$ cat config.mk
export PLATFORM = asap7
export DESIGN_NAME = fpu_arbiter_flat
export DESIGN_NICKNAME = d
export VERILOG_FILES = /design/src/rtl/fpu_arbiter_if.sv /design/src/rtl/fpu_arbiter.sv /design/src/flat_wrapper.sv
export SDC_FILE = /design/constraint.sdc
export NUM_CORES = 1
export LEC_CHECK = 0
export ABC_AREA = 1
export BUFFER_PORTS_ARGS = -buffer_cell BUFx2_ASAP7_75t_R
export CORE_ASPECT_RATIO = 1.2
export CORE_MARGIN = 2.5
export CORE_UTILIZATION = 51
export CORNER = TC
export CTS_BUF_LIST = BUFx8_ASAP7_75t_R
export DETAILED_ROUTE_END_ITERATION = 7
export PLACE_DENSITY = 0.89
export SLEW_MARGIN = 20
export SYNTH_ARGS = -nofsm -noshare
export SYNTH_HDL_FRONTEND = slang
export SYNTH_SLANG_ARGS = --single-unit
$ cat constraint.sdc
# times in ps, capacitances in fF
create_clock -name clock -period 440 [get_ports clock]
set_input_delay 88 -clock clock [delete_from_list [all_inputs] [get_ports clock]]
set_output_delay 88 -clock clock [all_outputs]
set_load 1 [all_outputs]
$ cat src/rtl/fpu_arbiter_if.sv
// fpu_arbiter_if: bundles the requester-side and fpu-side signals of the
// fpu arbiter.
//
// Handshake rules:
//   requests : req_valid[i] is held with req_operation/req_data_* stable
//              until the arbiter pulses req_ack[i] for one cycle.
//   fpu in   : fpu_input_rdy is held with fpu_operation/fpu_data_* stable
//              until the fpu returns fpu_input_ack (sampled on a clock edge).
//   fpu out  : the fpu holds fpu_output_rdy/fpu_result until the arbiter
//              pulses fpu_output_ack for one cycle.
//   response : resp_valid[g] is held with resp_result/resp_error stable
//              until requester g raises resp_ack[g]; other resp_ack bits
//              are ignored.
//
// Modports:
//   master : the environment (requesters and the fpu itself)
//   slave  : the arbiter
interface fpu_arbiter_if #(
  parameter int NUM_REQ = 4,
  parameter int WIDTH   = 32
);
  logic [NUM_REQ-1:0]            req_valid;
  logic [NUM_REQ-1:0][3:0]       req_operation;
  logic [NUM_REQ-1:0][WIDTH-1:0] req_data_a;
  logic [NUM_REQ-1:0][WIDTH-1:0] req_data_b;
  logic [NUM_REQ-1:0]            req_ack;
  logic [NUM_REQ-1:0]            resp_valid;
  logic [WIDTH-1:0]              resp_result;
  logic                          resp_error;
  logic [NUM_REQ-1:0]            resp_ack;
  logic [3:0]                    fpu_operation;
  logic [WIDTH-1:0]              fpu_data_a;
  logic [WIDTH-1:0]              fpu_data_b;
  logic                          fpu_input_rdy;
  logic                          fpu_input_ack;
  logic                          fpu_output_rdy;
  logic                          fpu_output_ack;
  logic [WIDTH-1:0]              fpu_result;

  modport master (
    output req_valid, req_operation, req_data_a, req_data_b, resp_ack,
           fpu_input_ack, fpu_output_rdy, fpu_result,
    input  req_ack, resp_valid, resp_result, resp_error,
           fpu_operation, fpu_data_a, fpu_data_b, fpu_input_rdy, fpu_output_ack
  );

  modport slave (
    input  req_valid, req_operation, req_data_a, req_data_b, resp_ack,
           fpu_input_ack, fpu_output_rdy, fpu_result,
    output req_ack, resp_valid, resp_result, resp_error,
           fpu_operation, fpu_data_a, fpu_data_b, fpu_input_rdy, fpu_output_ack
  );
endinterface

$ cat src/rtl/fpu_arbiter.sv
// fpu_arbiter: shares one fpu between NUM_REQ requesters. A requester is
// granted round-robin, its operation/operands are latched, the fpu
// input/output handshake is sequenced, and the result is returned on the
// per-requester response channel. One operation is in flight at a time.
//
// Ports:
//   clock, reset : system clock, synchronous active-high reset
//   bus          : fpu_arbiter_if.slave (requests, responses, fpu side)
//   busy         : arbiter is not idle
//   grant_id     : index of current/last grantee
//   fsm_state    : current FSM state (0 IDLE, 1 ISSUE, 2 WAIT, 3 RESP)
//
// Optional feature macro: FPU_ARB_TIMEOUT_EN
//   Defined   : a watchdog aborts an operation after TIMEOUT_CYCLES cycles in
//               ISSUE/WAIT and returns all-ones with resp_error set.
//   Undefined : no watchdog, resp_error is constant 0.
//
// All outputs come straight from registers.
module fpu_arbiter #(
  parameter int NUM_REQ        = 4,
  parameter int WIDTH          = 32,
  parameter int GID_W          = $clog2(NUM_REQ),
  parameter int TIMEOUT_CYCLES = 64
) (
  input  logic             clock,
  input  logic             reset,
  fpu_arbiter_if.slave     bus,
  output logic             busy,
  output logic [GID_W-1:0] grant_id,
  output logic [1:0]       fsm_state
);

  if (NUM_REQ < 2 || NUM_REQ > 8 || TIMEOUT_CYCLES < 1) begin : g_bad_params
    $error("fpu_arbiter: parameter out of range");
  end

  typedef enum logic [1:0] {
    IDLE  = 2'd0,
    ISSUE = 2'd1,
    WAIT  = 2'd2,
    RESP  = 2'd3
  } state_t;

  state_t             state_q, state_n;
  logic [NUM_REQ-1:0] req_ack_q, req_ack_n;
  logic [NUM_REQ-1:0] resp_valid_q, resp_valid_n;
  logic [WIDTH-1:0]   resp_result_q, resp_result_n;
  logic [3:0]         fpu_op_q, fpu_op_n;
  logic [WIDTH-1:0]   fpu_a_q, fpu_a_n;
  logic [WIDTH-1:0]   fpu_b_q, fpu_b_n;
  logic               in_rdy_q, in_rdy_n;
  logic               out_ack_q, out_ack_n;
  logic               busy_q;
  logic [GID_W-1:0]   grant_q, grant_n;
  logic [GID_W-1:0]   last_q, last_n;

`ifdef FPU_ARB_TIMEOUT_EN
  localparam int TO_W = $clog2(TIMEOUT_CYCLES + 1);
  logic [TO_W-1:0] cnt_q, cnt_n;
  logic            resp_error_q, resp_error_n;
  logic            timeout_hit;
  assign timeout_hit = (cnt_q == TO_W'(TIMEOUT_CYCLES - 1));
`endif

  // Round-robin pick: first valid requester after last_q, wrapping around.
  logic             pick_found;
  logic [GID_W-1:0] pick_idx;
  int               idx;

  always_comb begin
    pick_found = 1'b0;
    pick_idx   = '0;
    idx        = 0;
    for (int i = 1; i <= NUM_REQ; i++) begin
      idx = int'(last_q) + i;
      if (idx >= NUM_REQ) idx = idx - NUM_REQ;
      if (!pick_found && bus.req_valid[GID_W'(idx)]) begin
        pick_found = 1'b1;
        pick_idx   = GID_W'(idx);
      end
    end
  end

  always_comb begin
    state_n       = state_q;
    req_ack_n     = '0;
    resp_valid_n  = resp_valid_q;
    resp_result_n = resp_result_q;
    fpu_op_n      = fpu_op_q;
    fpu_a_n       = fpu_a_q;
    fpu_b_n       = fpu_b_q;
    in_rdy_n      = in_rdy_q;
    out_ack_n     = 1'b0;
    grant_n       = grant_q;
    last_n        = last_q;
`ifdef FPU_ARB_TIMEOUT_EN
    cnt_n         = cnt_q;
    resp_error_n  = resp_error_q;
`endif

    case (state_q)
      IDLE: begin
        if (pick_found) begin
          grant_n   = pick_idx;
          fpu_op_n  = bus.req_operation[pick_idx];
          fpu_a_n   = bus.req_data_a[pick_idx];
          fpu_b_n   = bus.req_data_b[pick_idx];
          req_ack_n = NUM_REQ'(1) << pick_idx;
          in_rdy_n  = 1'b1;
          state_n   = ISSUE;
`ifdef FPU_ARB_TIMEOUT_EN
          cnt_n     = '0;
`endif
        end
      end

      ISSUE: begin
        if (bus.fpu_input_ack) begin
          // A same-cycle fpu_output_rdy is left for WAIT to capture.
          in_rdy_n = 1'b0;
          state_n  = WAIT;
        end
`ifdef FPU_ARB_TIMEOUT_EN
        else if (timeout_hit) begin
          resp_result_n = '1;
          resp_error_n  = 1'b1;
          in_rdy_n      = 1'b0;
          out_ack_n     = 1'b1;
          resp_valid_n  = NUM_REQ'(1) << grant_q;
          state_n       = RESP;
        end
        cnt_n = cnt_q + 1'b1;
`endif
      end

      WAIT: begin
        if (bus.fpu_output_rdy) begin
          resp_result_n = bus.fpu_result;
          out_ack_n     = 1'b1;
          resp_valid_n  = NUM_REQ'(1) << grant_q;
          state_n       = RESP;
        end
`ifdef FPU_ARB_TIMEOUT_EN
        else if (timeout_hit) begin
          resp_result_n = '1;
          resp_error_n  = 1'b1;
          out_ack_n     = 1'b1;
          resp_valid_n  = NUM_REQ'(1) << grant_q;
          state_n       = RESP;
        end
        cnt_n = cnt_q + 1'b1;
`endif
      end

      RESP: begin
        if (bus.resp_ack[grant_q]) begin
          resp_valid_n = '0;
          last_n       = grant_q;
          state_n      = IDLE;
`ifdef FPU_ARB_TIMEOUT_EN
          resp_error_n = 1'b0;
`endif
        end
      end

      default: state_n = IDLE;
    endcase
  end

  always_ff @(posedge clock) begin
    if (reset) begin
      state_q       <= IDLE;
      req_ack_q     <= '0;
      resp_valid_q  <= '0;
      resp_result_q <= '0;
      fpu_op_q      <= 4'b0000;
      fpu_a_q       <= '0;
      fpu_b_q       <= '0;
      in_rdy_q      <= 1'b0;
      out_ack_q     <= 1'b0;
      busy_q        <= 1'b0;
      grant_q       <= '0;
      last_q        <= GID_W'(NUM_REQ - 1);
`ifdef FPU_ARB_TIMEOUT_EN
      cnt_q         <= '0;
      resp_error_q  <= 1'b0;
`endif
    end else begin
      state_q       <= state_n;
      req_ack_q     <= req_ack_n;
      resp_valid_q  <= resp_valid_n;
      resp_result_q <= resp_result_n;
      fpu_op_q      <= fpu_op_n;
      fpu_a_q       <= fpu_a_n;
      fpu_b_q       <= fpu_b_n;
      in_rdy_q      <= in_rdy_n;
      out_ack_q     <= out_ack_n;
      busy_q        <= (state_n != IDLE);
      grant_q       <= grant_n;
      last_q        <= last_n;
`ifdef FPU_ARB_TIMEOUT_EN
      cnt_q         <= cnt_n;
      resp_error_q  <= resp_error_n;
`endif
    end
  end

  assign bus.req_ack        = req_ack_q;
  assign bus.resp_valid     = resp_valid_q;
  assign bus.resp_result    = resp_result_q;
  assign bus.fpu_operation  = fpu_op_q;
  assign bus.fpu_data_a     = fpu_a_q;
  assign bus.fpu_data_b     = fpu_b_q;
  assign bus.fpu_input_rdy  = in_rdy_q;
  assign bus.fpu_output_ack = out_ack_q;
`ifdef FPU_ARB_TIMEOUT_EN
  assign bus.resp_error     = resp_error_q;
`else
  assign bus.resp_error     = 1'b0;
`endif
  assign busy      = busy_q;
  assign grant_id  = grant_q;
  assign fsm_state = state_q;

endmodule

$ cat src/flat_wrapper.sv
// flat-port wrapper written by rule: the top's interface ports become plain ports
module fpu_arbiter_flat 
#(
  parameter int NUM_REQ        = 4,
  parameter int WIDTH          = 32,
  parameter int GID_W          = $clog2(NUM_REQ),
  parameter int TIMEOUT_CYCLES = 64
)
  (clock, reset, busy, grant_id, fsm_state, bus_req_valid, bus_req_operation, bus_req_data_a, bus_req_data_b, bus_resp_ack, bus_fpu_input_ack, bus_fpu_output_rdy, bus_fpu_result, bus_req_ack, bus_resp_valid, bus_resp_result, bus_resp_error, bus_fpu_operation, bus_fpu_data_a, bus_fpu_data_b, bus_fpu_input_rdy, bus_fpu_output_ack);
  fpu_arbiter_if #(.NUM_REQ(NUM_REQ), .WIDTH(WIDTH)) bus_i ();
  input  logic clock;
  input  logic reset;
  output logic busy;
  output logic [GID_W-1:0] grant_id;
  output logic [1:0] fsm_state;
  input wire logic [$bits(bus_i.req_valid)-1:0] bus_req_valid;
  input wire logic [$bits(bus_i.req_operation)-1:0] bus_req_operation;
  input wire logic [$bits(bus_i.req_data_a)-1:0] bus_req_data_a;
  input wire logic [$bits(bus_i.req_data_b)-1:0] bus_req_data_b;
  input wire logic [$bits(bus_i.resp_ack)-1:0] bus_resp_ack;
  input wire logic [$bits(bus_i.fpu_input_ack)-1:0] bus_fpu_input_ack;
  input wire logic [$bits(bus_i.fpu_output_rdy)-1:0] bus_fpu_output_rdy;
  input wire logic [$bits(bus_i.fpu_result)-1:0] bus_fpu_result;
  output wire logic [$bits(bus_i.req_ack)-1:0] bus_req_ack;
  output wire logic [$bits(bus_i.resp_valid)-1:0] bus_resp_valid;
  output wire logic [$bits(bus_i.resp_result)-1:0] bus_resp_result;
  output wire logic [$bits(bus_i.resp_error)-1:0] bus_resp_error;
  output wire logic [$bits(bus_i.fpu_operation)-1:0] bus_fpu_operation;
  output wire logic [$bits(bus_i.fpu_data_a)-1:0] bus_fpu_data_a;
  output wire logic [$bits(bus_i.fpu_data_b)-1:0] bus_fpu_data_b;
  output wire logic [$bits(bus_i.fpu_input_rdy)-1:0] bus_fpu_input_rdy;
  output wire logic [$bits(bus_i.fpu_output_ack)-1:0] bus_fpu_output_ack;
  assign bus_i.req_valid = bus_req_valid;
  assign bus_i.req_operation = bus_req_operation;
  assign bus_i.req_data_a = bus_req_data_a;
  assign bus_i.req_data_b = bus_req_data_b;
  assign bus_i.resp_ack = bus_resp_ack;
  assign bus_i.fpu_input_ack = bus_fpu_input_ack;
  assign bus_i.fpu_output_rdy = bus_fpu_output_rdy;
  assign bus_i.fpu_result = bus_fpu_result;
  assign bus_req_ack = bus_i.req_ack;
  assign bus_resp_valid = bus_i.resp_valid;
  assign bus_resp_result = bus_i.resp_result;
  assign bus_resp_error = bus_i.resp_error;
  assign bus_fpu_operation = bus_i.fpu_operation;
  assign bus_fpu_data_a = bus_i.fpu_data_a;
  assign bus_fpu_data_b = bus_i.fpu_data_b;
  assign bus_fpu_input_rdy = bus_i.fpu_input_rdy;
  assign bus_fpu_output_ack = bus_i.fpu_output_ack;
  fpu_arbiter #(.NUM_REQ(NUM_REQ), .WIDTH(WIDTH), .GID_W(GID_W), .TIMEOUT_CYCLES(TIMEOUT_CYCLES)) u_core (.clock(clock), .reset(reset), .bus(bus_i), .busy(busy), .grant_id(grant_id), .fsm_state(fsm_state));
endmodule
# After elaboration in Yosys (flattened, before gate mapping)
# Cells that the tools add are included.
# word_totals
register_bits	117
in_bits	316
output_inout_bits	116
# op_classes
add_sub_neg	8
magnitude_cmp	10
n_eq_ne	7
shifts	2
n_mux	44
bitwise_logic	3
n_reduce_logical	17
# ops
cell	count
binary-select mux 32 bit (select 2 bit)	2
two-way mux 32 bit	2
two-way mux 2 bit	12
less-than comparator 2 x 4 -> 1 bit, second input constant	4
two-way mux 1 bit	16
two-way mux 4 bit	3
binary-select mux 1 bit (select 2 bit)	5
>= comparator 3 bit, second input constant	3
binary-select mux 4 bit (select 2 bit)	1
one-hot mux 2 bit (4 select lines)	1
one-hot mux 4 bit (2 select lines)	1
left shift 1 x 2 -> 4 bit, first input constant	2
subtractor 2 x 1 -> 2 bit, second input constant	4
adder 2 x 2 -> 3 bit, second input constant	2
less-than comparator 2 x 3 -> 1 bit, second input constant	2
AND reduction 2 bit	3
AND reduction 3 bit	2
nonzero test 2 bit	3
adder 2 x 3 -> 4 bit, second input constant	1
== test 2 bit, second input constant	2
>= comparator 4 x 3 -> 1 bit, second input constant	1
!= test 2 x 1 -> 1 bit, second input constant	2
!= test 2 bit, second input constant	2
adder 2 x 1 -> 3 bit, second input constant	1
other kinds (8)	14

# Longest topological paths before layout
# Gate-level depths: netlist (run 1).
# depth
word_depth	19
depth_mapped	14

# Worst setup path before layout (run 1)
# No wires, ideal clock.
# synth_timing
path_type	reg-to-reg
from	register u_core.last_q[0]
to	register u_core.fpu_a_q[10] (netlist: u_core.bus.fpu_data_a[10])
arrival_time_ps	317.4
required_time_ps	419.2
slack_ps	101.8
stages_incl_launch_ff	14
n_path_buf	2
cell_sequence	DFFHQNx1 BUFx6f NAND2x1 OAI21x1 NAND2x1 INVx1 AOI21x1 INVx1 AOI21x1 NAND2x2 BUFx12f OAI21x1 NOR2x1 OAI21x1
# synth_via
elab_chain_cells	18
elab_cells_between_ends	45
cone_classes	8 x add/sub; 4 x order compare; 26 x mux; 7 x reduce/logical
# synth_lines
element	line	rtl
start, declared	fpu_arbiter.sv:55	logic [GID_W-1:0] last_q, last_n;
start signal, assigned	fpu_arbiter.sv:183	last_q <= GID_W'(NUM_REQ - 1);
start signal, assigned	fpu_arbiter.sv:200	last_q <= last_n;
adder 2 x 1 -> 3 bit	fpu_arbiter.sv:75	idx = int'(last_q) + i;
>= comparator 3 bit or subtractor 2 x 1 -> 2 bit (tied branches)	fpu_arbiter.sv:76	if (idx >= NUM_REQ) idx = idx - NUM_REQ;
two-way mux 2 bit	fpu_arbiter.sv:76	
binary-select mux 1 bit (select 2 bit)	fpu_arbiter.sv:77	if (!pick_found && bus.req_valid[GID_W'(idx)]) begin
two-way mux 1 bit (implied by the code) (2 in a row)	fpu_arbiter.sv:77	
two-way mux 1 bit	fpu_arbiter.sv:77	
zero test 1 bit	fpu_arbiter.sv:77	
logical AND 1 bit	fpu_arbiter.sv:77	
two-way mux 1 bit	fpu_arbiter.sv:77	
zero test 1 bit	fpu_arbiter.sv:77	
logical AND 1 bit	fpu_arbiter.sv:77	
two-way mux 1 bit	fpu_arbiter.sv:77	
zero test 1 bit	fpu_arbiter.sv:77	
logical AND 1 bit	fpu_arbiter.sv:77	
two-way mux 2 bit	fpu_arbiter.sv:77	
binary-select mux 32 bit (select 2 bit)	fpu_arbiter.sv:106	fpu_a_n = bus.req_data_a[pick_idx];
two-way mux 32 bit (implied by the code)	fpu_arbiter.sv:106	
end signal, assigned	fpu_arbiter.sv:194	fpu_a_q <= fpu_a_n;
end, declared	fpu_arbiter.sv:49	logic [WIDTH-1:0] fpu_a_q, fpu_a_n;
# Several ways; a longest one is shown, not always the timed one. The select of a mux whose other input is x is not followed.
# A chain may end at the register's enable or synchronous reset.

# Worst setup path after layout (run 1)
# layout_timing
from	register u_core.last_q[0]
to	register u_core.fpu_b_q[26] (netlist: u_core.bus.fpu_data_b[26])
# layout_via
elab_chain_cells	18
elab_cells_between_ends	45
cone_classes	8 x add/sub; 4 x order compare; 26 x mux; 7 x reduce/logical
# layout_lines
element	line	rtl
adder 2 x 1 -> 3 bit	fpu_arbiter.sv:75	
>= comparator 3 bit or subtractor 2 x 1 -> 2 bit (tied branches)	fpu_arbiter.sv:76	
two-way mux 2 bit	fpu_arbiter.sv:76	
binary-select mux 1 bit (select 2 bit)	fpu_arbiter.sv:77	
two-way mux 1 bit (implied by the code) (2 in a row)	fpu_arbiter.sv:77	
two-way mux 1 bit	fpu_arbiter.sv:77	
zero test 1 bit	fpu_arbiter.sv:77	
logical AND 1 bit	fpu_arbiter.sv:77	
two-way mux 1 bit	fpu_arbiter.sv:77	
zero test 1 bit	fpu_arbiter.sv:77	
logical AND 1 bit	fpu_arbiter.sv:77	
two-way mux 1 bit	fpu_arbiter.sv:77	
zero test 1 bit	fpu_arbiter.sv:77	
logical AND 1 bit	fpu_arbiter.sv:77	
two-way mux 2 bit	fpu_arbiter.sv:77	
binary-select mux 32 bit (select 2 bit)	fpu_arbiter.sv:107	fpu_b_n = bus.req_data_b[pick_idx];
two-way mux 32 bit (implied by the code)	fpu_arbiter.sv:107	
end signal, assigned	fpu_arbiter.sv:195	fpu_b_q <= fpu_b_n;
end, declared	fpu_arbiter.sv:50	logic [WIDTH-1:0] fpu_b_q, fpu_b_n;
# Several ways; a longest one is shown, not always the timed one. The select of a mux whose other input is x is not followed.

==> results of run 1 <==
-- how the worst min path moves through the flow --
stage / from / endpoint / slack (ps) / cells past startpoint
6_report: bus_fpu_result[6] / u_core.bus.resp_result[6]$_SDFFE_PP0P_ / 44 / 2
5_1_grt: bus_fpu_result[6] / u_core.bus.resp_result[6]$_SDFFE_PP0P_ / 39 / 2
4_1_cts: bus_fpu_result[6] / u_core.bus.resp_result[6]$_SDFFE_PP0P_ / 41 / 2
3_5_place_dp: u_core.bus.fpu_data_b[12]$_SDFFE_PP0P_ / u_core.bus.fpu_data_b[12]$_SDFFE_PP0P_ / 67 / 3
3_3_place_gp: u_core.bus.fpu_data_a[16]$_SDFFE_PP0P_ / u_core.bus.fpu_data_a[16]$_SDFFE_PP0P_ / 67 / 3
2_1_floorplan: u_core.bus.fpu_data_a[0]$_SDFFE_PP0P_ / u_core.bus.fpu_data_a[0]$_SDFFE_PP0P_ / 69 / 3
-- kinds of logic after synthesis --
group	Yosys count
compound gates	356
flops	117
buf+inv	337
simple gates	339
xor+xnor	1
other cells	1
-- what timing repair did --
action / 4_1_cts / 5_1_grt
resized for setup: 0 / 22
endpoints found under the setup margin: 0 / 54
setup buffers: 0 / 11
hold endpoints to repair: 0 / 0
-- registers in the layout, indices dropped and copies added (netlist names) --
signal,cells
u_core.busy,1
u_core.bus.fpu_data_a,32
u_core.grant_id,2
u_core.bus.resp_valid,4
u_core.bus.resp_result,32
u_core.bus.fpu_input_rdy,1
u_core.fsm_state,2
u_core.bus.fpu_output_ack,1
u_core.last_q,2
u_core.bus.req_ack,4
u_core.bus.fpu_data_b,32
u_core.bus.fpu_operation,4
-- per-stage QoR --
| stage | worst slack, ps | power [uW] | std cells | hold slack (ps) | util |
|---|---|---|---|---|---|
| CTS | 13.5 | 1280 | 1686 | 41.2 | 0.677 |
| finish | 9.89 | 1300 | 1700 | 43.7 | 0.690 |
| global route | 1.14 | 1340 | 1700 | 39.4 | 0.690 |
| detailed placement | 15.9 | 961 | 1654 | 66.8 | 0.650 |
| global placement | 23.9 | 953 | 1654 | 66.8 | 0.650 |
| floorplan | 102 | 840 | 1151 | 69.2 | - |
-- layout by cell type (no fill, tap or decap), drive strengths merged, types with 2 or more instances in the layout --
master | Yosys | final
AND2 | 145 | 145
AND3 | 5 | 5
AO21 | 2 | 2
AO22 | 4 | 4
AO32 | 4 | 4
AOI21 | 4 | 4
BUF | 71 | 481
CKINVDC | 0 | 8
DFFHQN | 117 | 117
INV | 266 | 273
NAND2 | 86 | 86
NAND3 | 3 | 3
NOR2 | 92 | 92
OA21 | 64 | 64
OAI21 | 278 | 278
OR3 | 5 | 5
-- layer usage --
metal | track usage | vias up | wire length [um]
M1 | - | 4335 | -
M4 | 0.0837 | 292 | 755
M3 | 0.206 | 931 | 1760
M7 | 0 | - | 0
M2 | 0.195 | 5508 | 1170
M6 | 0 | 0 | 0
M5 | 0.0754 | 0 | 487
-- cell type report --
cell class,instances,area [um2],share of cell area
clock buffers,17,2.97,0.0181
clock inverters,15,3.44,0.0210
inverters,266,11.7,0.0714
multi-input cells,696,71.8,0.438
flip-flops and latches,117,34.1,0.208
well taps,124,3.62,0.0220
tie cells,1,0.0437,0.000267
repair buffers,464,36.3,0.221
-- report_power, final --
group / internal [uW] / switching, uW / total (uW) / leakage, uW
Clock: 157 / 174 / 331 / 0.00646
Combinational: 242 / 317 / 559 / 0.116
Sequential: 395 / 15.7 / 410 / 0.0262
==> metrics.txt, run 1 <==
Final min period=430 ps; WP data required=496 ps; largest family of logic cells by synthesized area=compound AO/OA/AOI/OAI gates; max_cap viols=0; Worst Path Arrival=486 ps; I/O Pins=roughly 430; Largest delay share family, worst path=simple AND/OR/NAND/NOR gates; Die Y=22.1 um; max incr delay on CP=~86 ps; P per Cell Area=7930 nW/um2; Rel. slew slack=0.435; Worst setup EP type=flop; Reg-to-Reg End=u_core.bus.fpu_data_b[26]$_SDFFE_PP0P_; Synth top area share=0.275; Via Count=11,066; Final Skew=4.44 ps; Initial Utilization=0.522; synth unique cells=28; clock tree sinks=117; xor/xnor share of the synthesized area=0.00129; Commonest cells post-synth=OAI21x1, INVx1, AND2x2; Synth Area per Inst=0.108 um2; Area after DPL=155 um2; CP endpoint=u_core.bus.fpu_data_b[26]$_SDFFE_PP0P_; CTS tree=done; compound-cell area share of the yosys netlist=0.327; DR DRC count=0; Overflow after GRT=0; drt wl/cell=2.45 um; area added between synthesis and finish=32.1%; Final Max Slew Viols=0; total track usage=0.113; Syn Inst Count=about 1,200; final wirelength=4170 um; Adder-Cell Fraction of Synth Area=0; CP Buf/Inv Count=4; Layout Nets=1,879; P_leak=0.148 uW; Worst Hold Class=input port to flop; post-synthesis async set-or-reset flop share=0; I/O Buffers=430; ranking of synthesized cells by area=DFFHQNx1, OAI21x1, AND2x2, INVx1, NOR2x1; syn_nets=1,467; Mapped Area=between 100 and 150 um2; largest net degree at the start of global routing=140; Hold Vio Cnt, Final=0; top cell type by total area after synthesis=DFFHQNx1; number of DRC markers in iteration 0=162; Worst Tran Pin Value=181 ps; Final GP Congestion=0.562; TritonCTS Buffers=17; share of cells above drive strength 1=0.453; Final Cycle Share=0.978; reg2reg setup slack=between 9 and 10 ps; CP Cell Sequence=BUFx3 > NAND2x1 > OAI21x1 > NAND2x1 > NAND2x1 > OAI21x1 > INVx1 > OAI21x1 > INVx4 > BUFx6f > AND2x2 > NOR2x1 > OAI21x1; Finished Cell Area=approximately 160 um2; Antenna Cells=0; vias in the first global route=10,450; Stages on worst setup path=13; DR vias/cell=6.51; CP max stage cell=DFFHQNx2; worst-path fanout max=56; critical path class=flop to flop; final setup vio count=0; CTS H-tree depth=4; Startpoint Class=flop; post-synthesis simple-gate area fraction=0.243; clk slew on worst S/H paths=21 ps; Yosys Warn Count=1; Crit Reg-Reg Startpoint=u_core.last_q[0]$_SDFFE_PP1P_; f_max=2320 MHz; CTS Hold Buffers Added=0; Clock Tree Buf Depth=2; RSZ-0062 raised after global routing=no; Routed Antenna Nets=0; total iterations of the first detailed-routing run=4; post-synthesis sequential area ratio=0.275; most common cell in the synthesized netlist=OAI21x1; reg2reg path depth=13; first-pass GRT wire length=5890 um; synthesis-stage register bit count=117; core box area=238 um2; Root Buffer Master=BUFx8; outcome=completed; Most common cell on crit path=OAI21x1; VDD IR max=approximately 3 mV; worst skew pair latency=between 60 and 70 ps; Critical Path Start=u_core.last_q[0]$_SDFFE_PP1P_; Die Wd=just under 20 um; Die Area=roughly 430 um2; TNS Setup=0 ps; num rows=62; Filler Cell Count=between 1,000 and 1,500; dpl hpwl=3340 um; Synth Flop Type=DFFHQNx1
Power figures use the tool's default switching activity.
==> inputs of run 2 (changes only) <==
Settings changed: RECOVER_POWER set to 100.
==> metrics.txt, run 2 (synthesis gave the netlist of run 1 again) <==
max_cap viols=0; Initial Utilization=0.522; Layout Nets=1,879; internal power=793 uW; Worst Path Arrival=479 ps; RSZ-0062 raised after global routing=no; worst skew pair latency=64 ps; core box area=238 um2; Startpoint Class=flop; M3 wire length=approximately 1800 um; share of cells above drive strength 1=0.453; max incr delay on CP=84 ps; Gate power share=0.430; Final Max Slew Viols=0; I/O Buffers=430; Final Skew=4.38 ps; Routed Antenna Nets=0; clk slew on worst S/H paths=~21 ps; final setup vio count=0; Final Cycle Share=0.979; M4 wire len=754 um; Seq pwr share=0.316; WP data required=between 400 and 500 ps; DR vias/cell=between 6 and 7; largest net degree at the start of global routing=140; Final min period=between 400 and 500 ps; Hold Vio Cnt, Final=0; P_leak=0.148 uW; DR DRC count=0; CP max stage cell=DFFHQNx2; CTS tree=done; Worst Hold Class=input port to flop; Most common cell on crit path=NOR2x1; Antenna Cells=0; Overflow after GRT=0; num rows=62; VDD IR max=3.03 mV; number of DRC markers in iteration 0=roughly 160; clock tree sinks=between 100 and 150; clock power share=0.255; P per Cell Area=7930 nW/um2; Die Wd=a little under 20 um; Net Switching=507 uW; most common cell after layout, fill and taps aside=BUFx2; worst-path fanout max=56; Root Buffer Master=BUFx8; Sw Ratio=0.390; Final Power=1300 uW; critical path class=flop to flop; Clock Tree Buf Depth=2; commonest non-fill, non-tap cells in the layout=BUFx2, OAI21x1, INVx1; Die Area=roughly 430 um2; TritonCTS Buffers=17; drt wl/cell=2.45 um; Final GP Congestion=0.562; CP Cell Sequence=BUFx2 > NOR2x2 > NOR2x1 > NOR2x1 > NOR2x1 > NAND3x1 > OAI21x1 > INVx4 > BUFx6f > AND2x2 > NOR2x1 > OAI21x1; total iterations of the first detailed-routing run=4; dpl hpwl=3340 um; f_max=roughly 2300 MHz; Die Y=~22 um; Worst setup EP type=flop; CP Buf/Inv Count=3; I/O Pins=432; Worst Tran Pin Value=181 ps; Largest delay share family, worst path=simple AND/OR/NAND/NOR gates; outcome=completed; post-layout util=0.690; total track usage=0.113; TNS Setup=0 ps; WL M2=1160 um; final wirelength=4170 um; area added between synthesis and finish=32.0%; first-pass GRT wire length=5890 um; CTS H-tree depth=4; Via Count=11,050; vias in the first global route=10,450; Rel. slew slack=0.435
[run 2: cell count changes in the layout (fill, tap and decap cells not counted)]
cell,delta
BUFx3,-5
BUFx2,+6
BUFx6f,-2
BUFx4f,+1
[run 2: power groups by stage]
stage / combinational [uW] / clock, uW / sequential, uW
floorplan: 419 / 0 / 421
global placement: 531 / 0 / 422
detailed placement: 538 / 0 / 423
CTS: 540 / 334 / 411
global route: 588 / 344 / 412
finish: 559 / 331 / 410
[run 2: final cells by class]
type	instances	area (um2)
Tap cell	124	3.62
Multi-Input combinational cell	696	71.8
Inverter	266	11.7
Clock inverter	15	3.44
Fill cell	1233	73.8
Timing Repair Buffer	464	36.2
Sequential cell	117	34.1
Tie cell	1	0.0437
Clock buffer	17	2.97
[run 2: worst paths after layout]
path	cells after the start	slack, ps	startpoint	endpoint
worst max register to register	12	9	u_core.last_q[0]$_SDFFE_PP1P_	u_core.bus.fpu_data_b[26]$_SDFFE_PP0P_
worst min-delay path	2	44	bus_fpu_result[6]	u_core.bus.resp_result[6]$_SDFFE_PP0P_
worst min register to register	3	67	u_core.bus.fpu_data_b[12]$_SDFFE_PP0P_	u_core.bus.fpu_data_b[12]$_SDFFE_PP0P_
worst max-delay path	12	9	u_core.last_q[0]$_SDFFE_PP1P_	u_core.bus.fpu_data_b[26]$_SDFFE_PP0P_
[run 2: routing by layer]
| metal | global-route usage | share of wire | vias up |
|---|---|---|---|
| M4 | 0.0837 | 0.18 | 286 |
| M3 | 0.206 | 0.42 | 923 |
| M7 | 0 | 0 | - |
| M2 | 0.195 | 0.28 | 5506 |
| M1 | - | - | 4335 |
| M6 | 0 | 0 | 0 |
| M5 | 0.0754 | 0.12 | 0 |
[run 2: timing repair]
action	4_1_cts	5_1_grt
gates resized for setup	0	22
setup endpoints to repair	0	54
setup buffers	0	11
endpoints found under the hold margin	0	0
hold buffers	0	0
[run 2: worst reg2reg max path, stage by stage, from the launching register on]
cell      delay [ps]
DFFHQNx2          84
BUFx2             36
NOR2x2            14
NOR2x1            16
NOR2x1            19
NOR2x1            18
NAND3x1           24
OAI21x1           41
INVx4             26
BUFx6f            44
AND2x2            66
NOR2x1            13
OAI21x1           14
[run 2: metrics by stage]
step | cell area [um2] | setup WS, ps | hold WS (ps) | cells
6_report | 164 | 9.11 | 43.8 | 1700
3_3_place_gp | 155 | 23.9 | 66.8 | 1654
4_1_cts | 161 | 13.5 | 41.2 | 1686
5_1_grt | 164 | 1.11 | 39.4 | 1700
3_5_place_dp | 155 | 15.9 | 66.8 | 1654
2_1_floorplan | 124 | 102 | 69.2 | 1151
==> inputs of run 3 (changes only) <==
Settings changed: CELL_PAD_IN_SITES_DETAIL_PLACEMENT set to 1, CELL_PAD_IN_SITES_GLOBAL_PLACEMENT set to 1, CORE_UTILIZATION 51 to 37.
==> metrics.txt, run 3 (synthesis gave the netlist of run 1 again) <==
clock tree sinks=between 100 and 150; Final min period=408 ps; core box area=329 um2; Final Power=1260 uW; post-layout util=0.488; worst min-delay path startpoint=bus_fpu_result[13]; critical path class=flop to flop; Die Area=545 um2; WL M2=1360 um; Die Wd=~22 um; Filler Cell Count=2,497; reg2reg setup slack=32 ps; area added between synthesis and finish=29.3%; RSZ-0062 raised after global routing=no; num rows=73; Startpoint Class=flop; Worst Hold Class=input port to flop; Reg-to-Reg End=u_core.bus.fpu_operation[2]$_SDFFE_PP0P_; max_cap viols=0; drt wl/cell=2.58 um; total track usage=0.0968; TritonCTS Buffers=17; final worst slack=31.8 ps; Layout Nets=1,872; Worst Path Arrival=between 400 and 500 ps; Gate power share=0.436; Sw Ratio=0.383; Routed Antenna Nets=0; TNS Setup=0 ps; Initial Utilization=0.378; Rel. slew slack=0.443; worst-path fanout max=37; Final Cycle Share=0.928; Final Max Slew Viols=0; Final Skew=4.60 ps; DR DRC count=0; Clock Tree Buf Depth=2; Net Switching=481 uW; Root Buffer Master=BUFx8; most common cell after layout, fill and taps aside=BUFx2; Final GP Congestion=approximately 0.55; P_leak=roughly 0.14 uW; internal power=775 uW; share of cells above drive strength 1=0.449; largest net degree at the start of global routing=55; CTS resizes=0; Worst setup EP type=flop; Via Count=10,726; WHS Endpoint=u_core.bus.resp_result[13]$_SDFFE_PP0P_; WHS Path Cells=2; dpl hpwl=3740 um; I/O Buffers=430; I/O Pins=432; Hold Vio Cnt, Final=0; Die Y=25.1 um; Antenna Cells=0; CTS tree=done; total iterations of the first detailed-routing run=2; Crit Reg-Reg Startpoint=u_core.last_q[0]$_SDFFE_PP1P_; number of DRC markers in iteration 0=93; clk slew on worst S/H paths=18 ps; f_max=2450 MHz; outcome=completed; commonest non-fill, non-tap cells in the layout=BUFx2, OAI21x1, INVx1; first-pass GRT wire length=roughly 6400 um; worst slack at placement=39.8 ps; clock power share=0.237; CTS Hold Buffers Added=0; final wirelength=roughly 4400 um; Overflow after GRT=0; VDD IR max=between 3 and 4 mV; Worst Tran Pin Value=178 ps; postcts setup bufs=0; WP data required=~500 ps; final setup vio count=0; DR vias/cell=6.26; reg2reg path depth=12; CTS H-tree depth=4; Seq pwr share=0.327; vias in the first global route=10,693; M3 wire length=between 1500 and 2000 um; M4 wire len=618 um; worst skew pair latency=65 ps; P per Cell Area=just under 8000 nW/um2
[run 3: layout make-up]
type                            instances  area, um2  share of cell area
Timing Repair Buffer                  457       35.0               0.218
Clock inverter                         14       1.49             0.00926
Inverter                              266       11.7              0.0728
Tie cell                                1     0.0437            0.000272
Sequential cell                       117       34.1               0.213
Clock buffer                           17       2.97              0.0185
Multi-Input combinational cell        696       71.0               0.442
Tap cell                              146       4.26              0.0265
[run 3: stage by stage]
stage / instances / hold WS (ps) / area [um2]
final: 1714 / 46.2 / 161
after global routing: 1714 / 40.6 / 161
after CTS: 1714 / 40.2 / 161
after detailed placement: 1683 / 67.1 / 157
after global placement: 1683 / 67.0 / 157
after floorplan: 1151 / 69.2 / 124
[run 3: critical path: stages, from the launching register on]
cell      delay [ps]
DFFHQNx1          50
BUFx3             35
INVx2             29
NAND2x1           21
NAND3x1           28
NAND2x2           22
NAND2x1           20
NOR3x1            18
NOR2x1            21
BUFx4             70
OAI21x1           29
OAI21x1           19
OAI21x1           12
[run 3: worst max-delay path by stage]
stage                                             start                                  endpoint  depth (start not counted)
after floorplan           u_core.last_q[0]$_SDFFE_PP1P_    u_core.bus.fpu_data_a[10]$_SDFFE_PP0P_                         13
after global placement                 bus_req_valid[1]     u_core.bus.fpu_data_b[6]$_SDFFE_PP0P_                         13
after detailed placement               bus_req_valid[0]    u_core.bus.fpu_data_b[12]$_SDFFE_PP0P_                         12
after CTS                 u_core.last_q[0]$_SDFFE_PP1P_     u_core.bus.fpu_data_b[5]$_SDFFE_PP0P_                         13
after global routing      u_core.last_q[0]$_SDFFE_PP1P_     u_core.bus.fpu_data_b[4]$_SDFFE_PP0P_                         13
final                     u_core.last_q[0]$_SDFFE_PP1P_  u_core.bus.fpu_operation[2]$_SDFFE_PP0P_                         12
[run 3: power by group through the flow]
stage | clock (uW) | sequential (uW) | combinational [uW]
global route | 313 | 413 | 581
floorplan | 0 | 421 | 419
global placement | 0 | 422 | 547
CTS | 302 | 412 | 556
finish | 297 | 411 | 548
detailed placement | 0 | 423 | 554
[run 3: per-layer routing]
metal / GRT usage / part of all wire / up-vias
M7: 0 / 0 / -
M6: 0 / 0 / 4
M5: 0.0759 / 0.14 / 4
M4: 0.0671 / 0.14 / 315
M3: 0.173 / 0.41 / 648
M2: 0.167 / 0.31 / 5435
M1: - / - / 4320
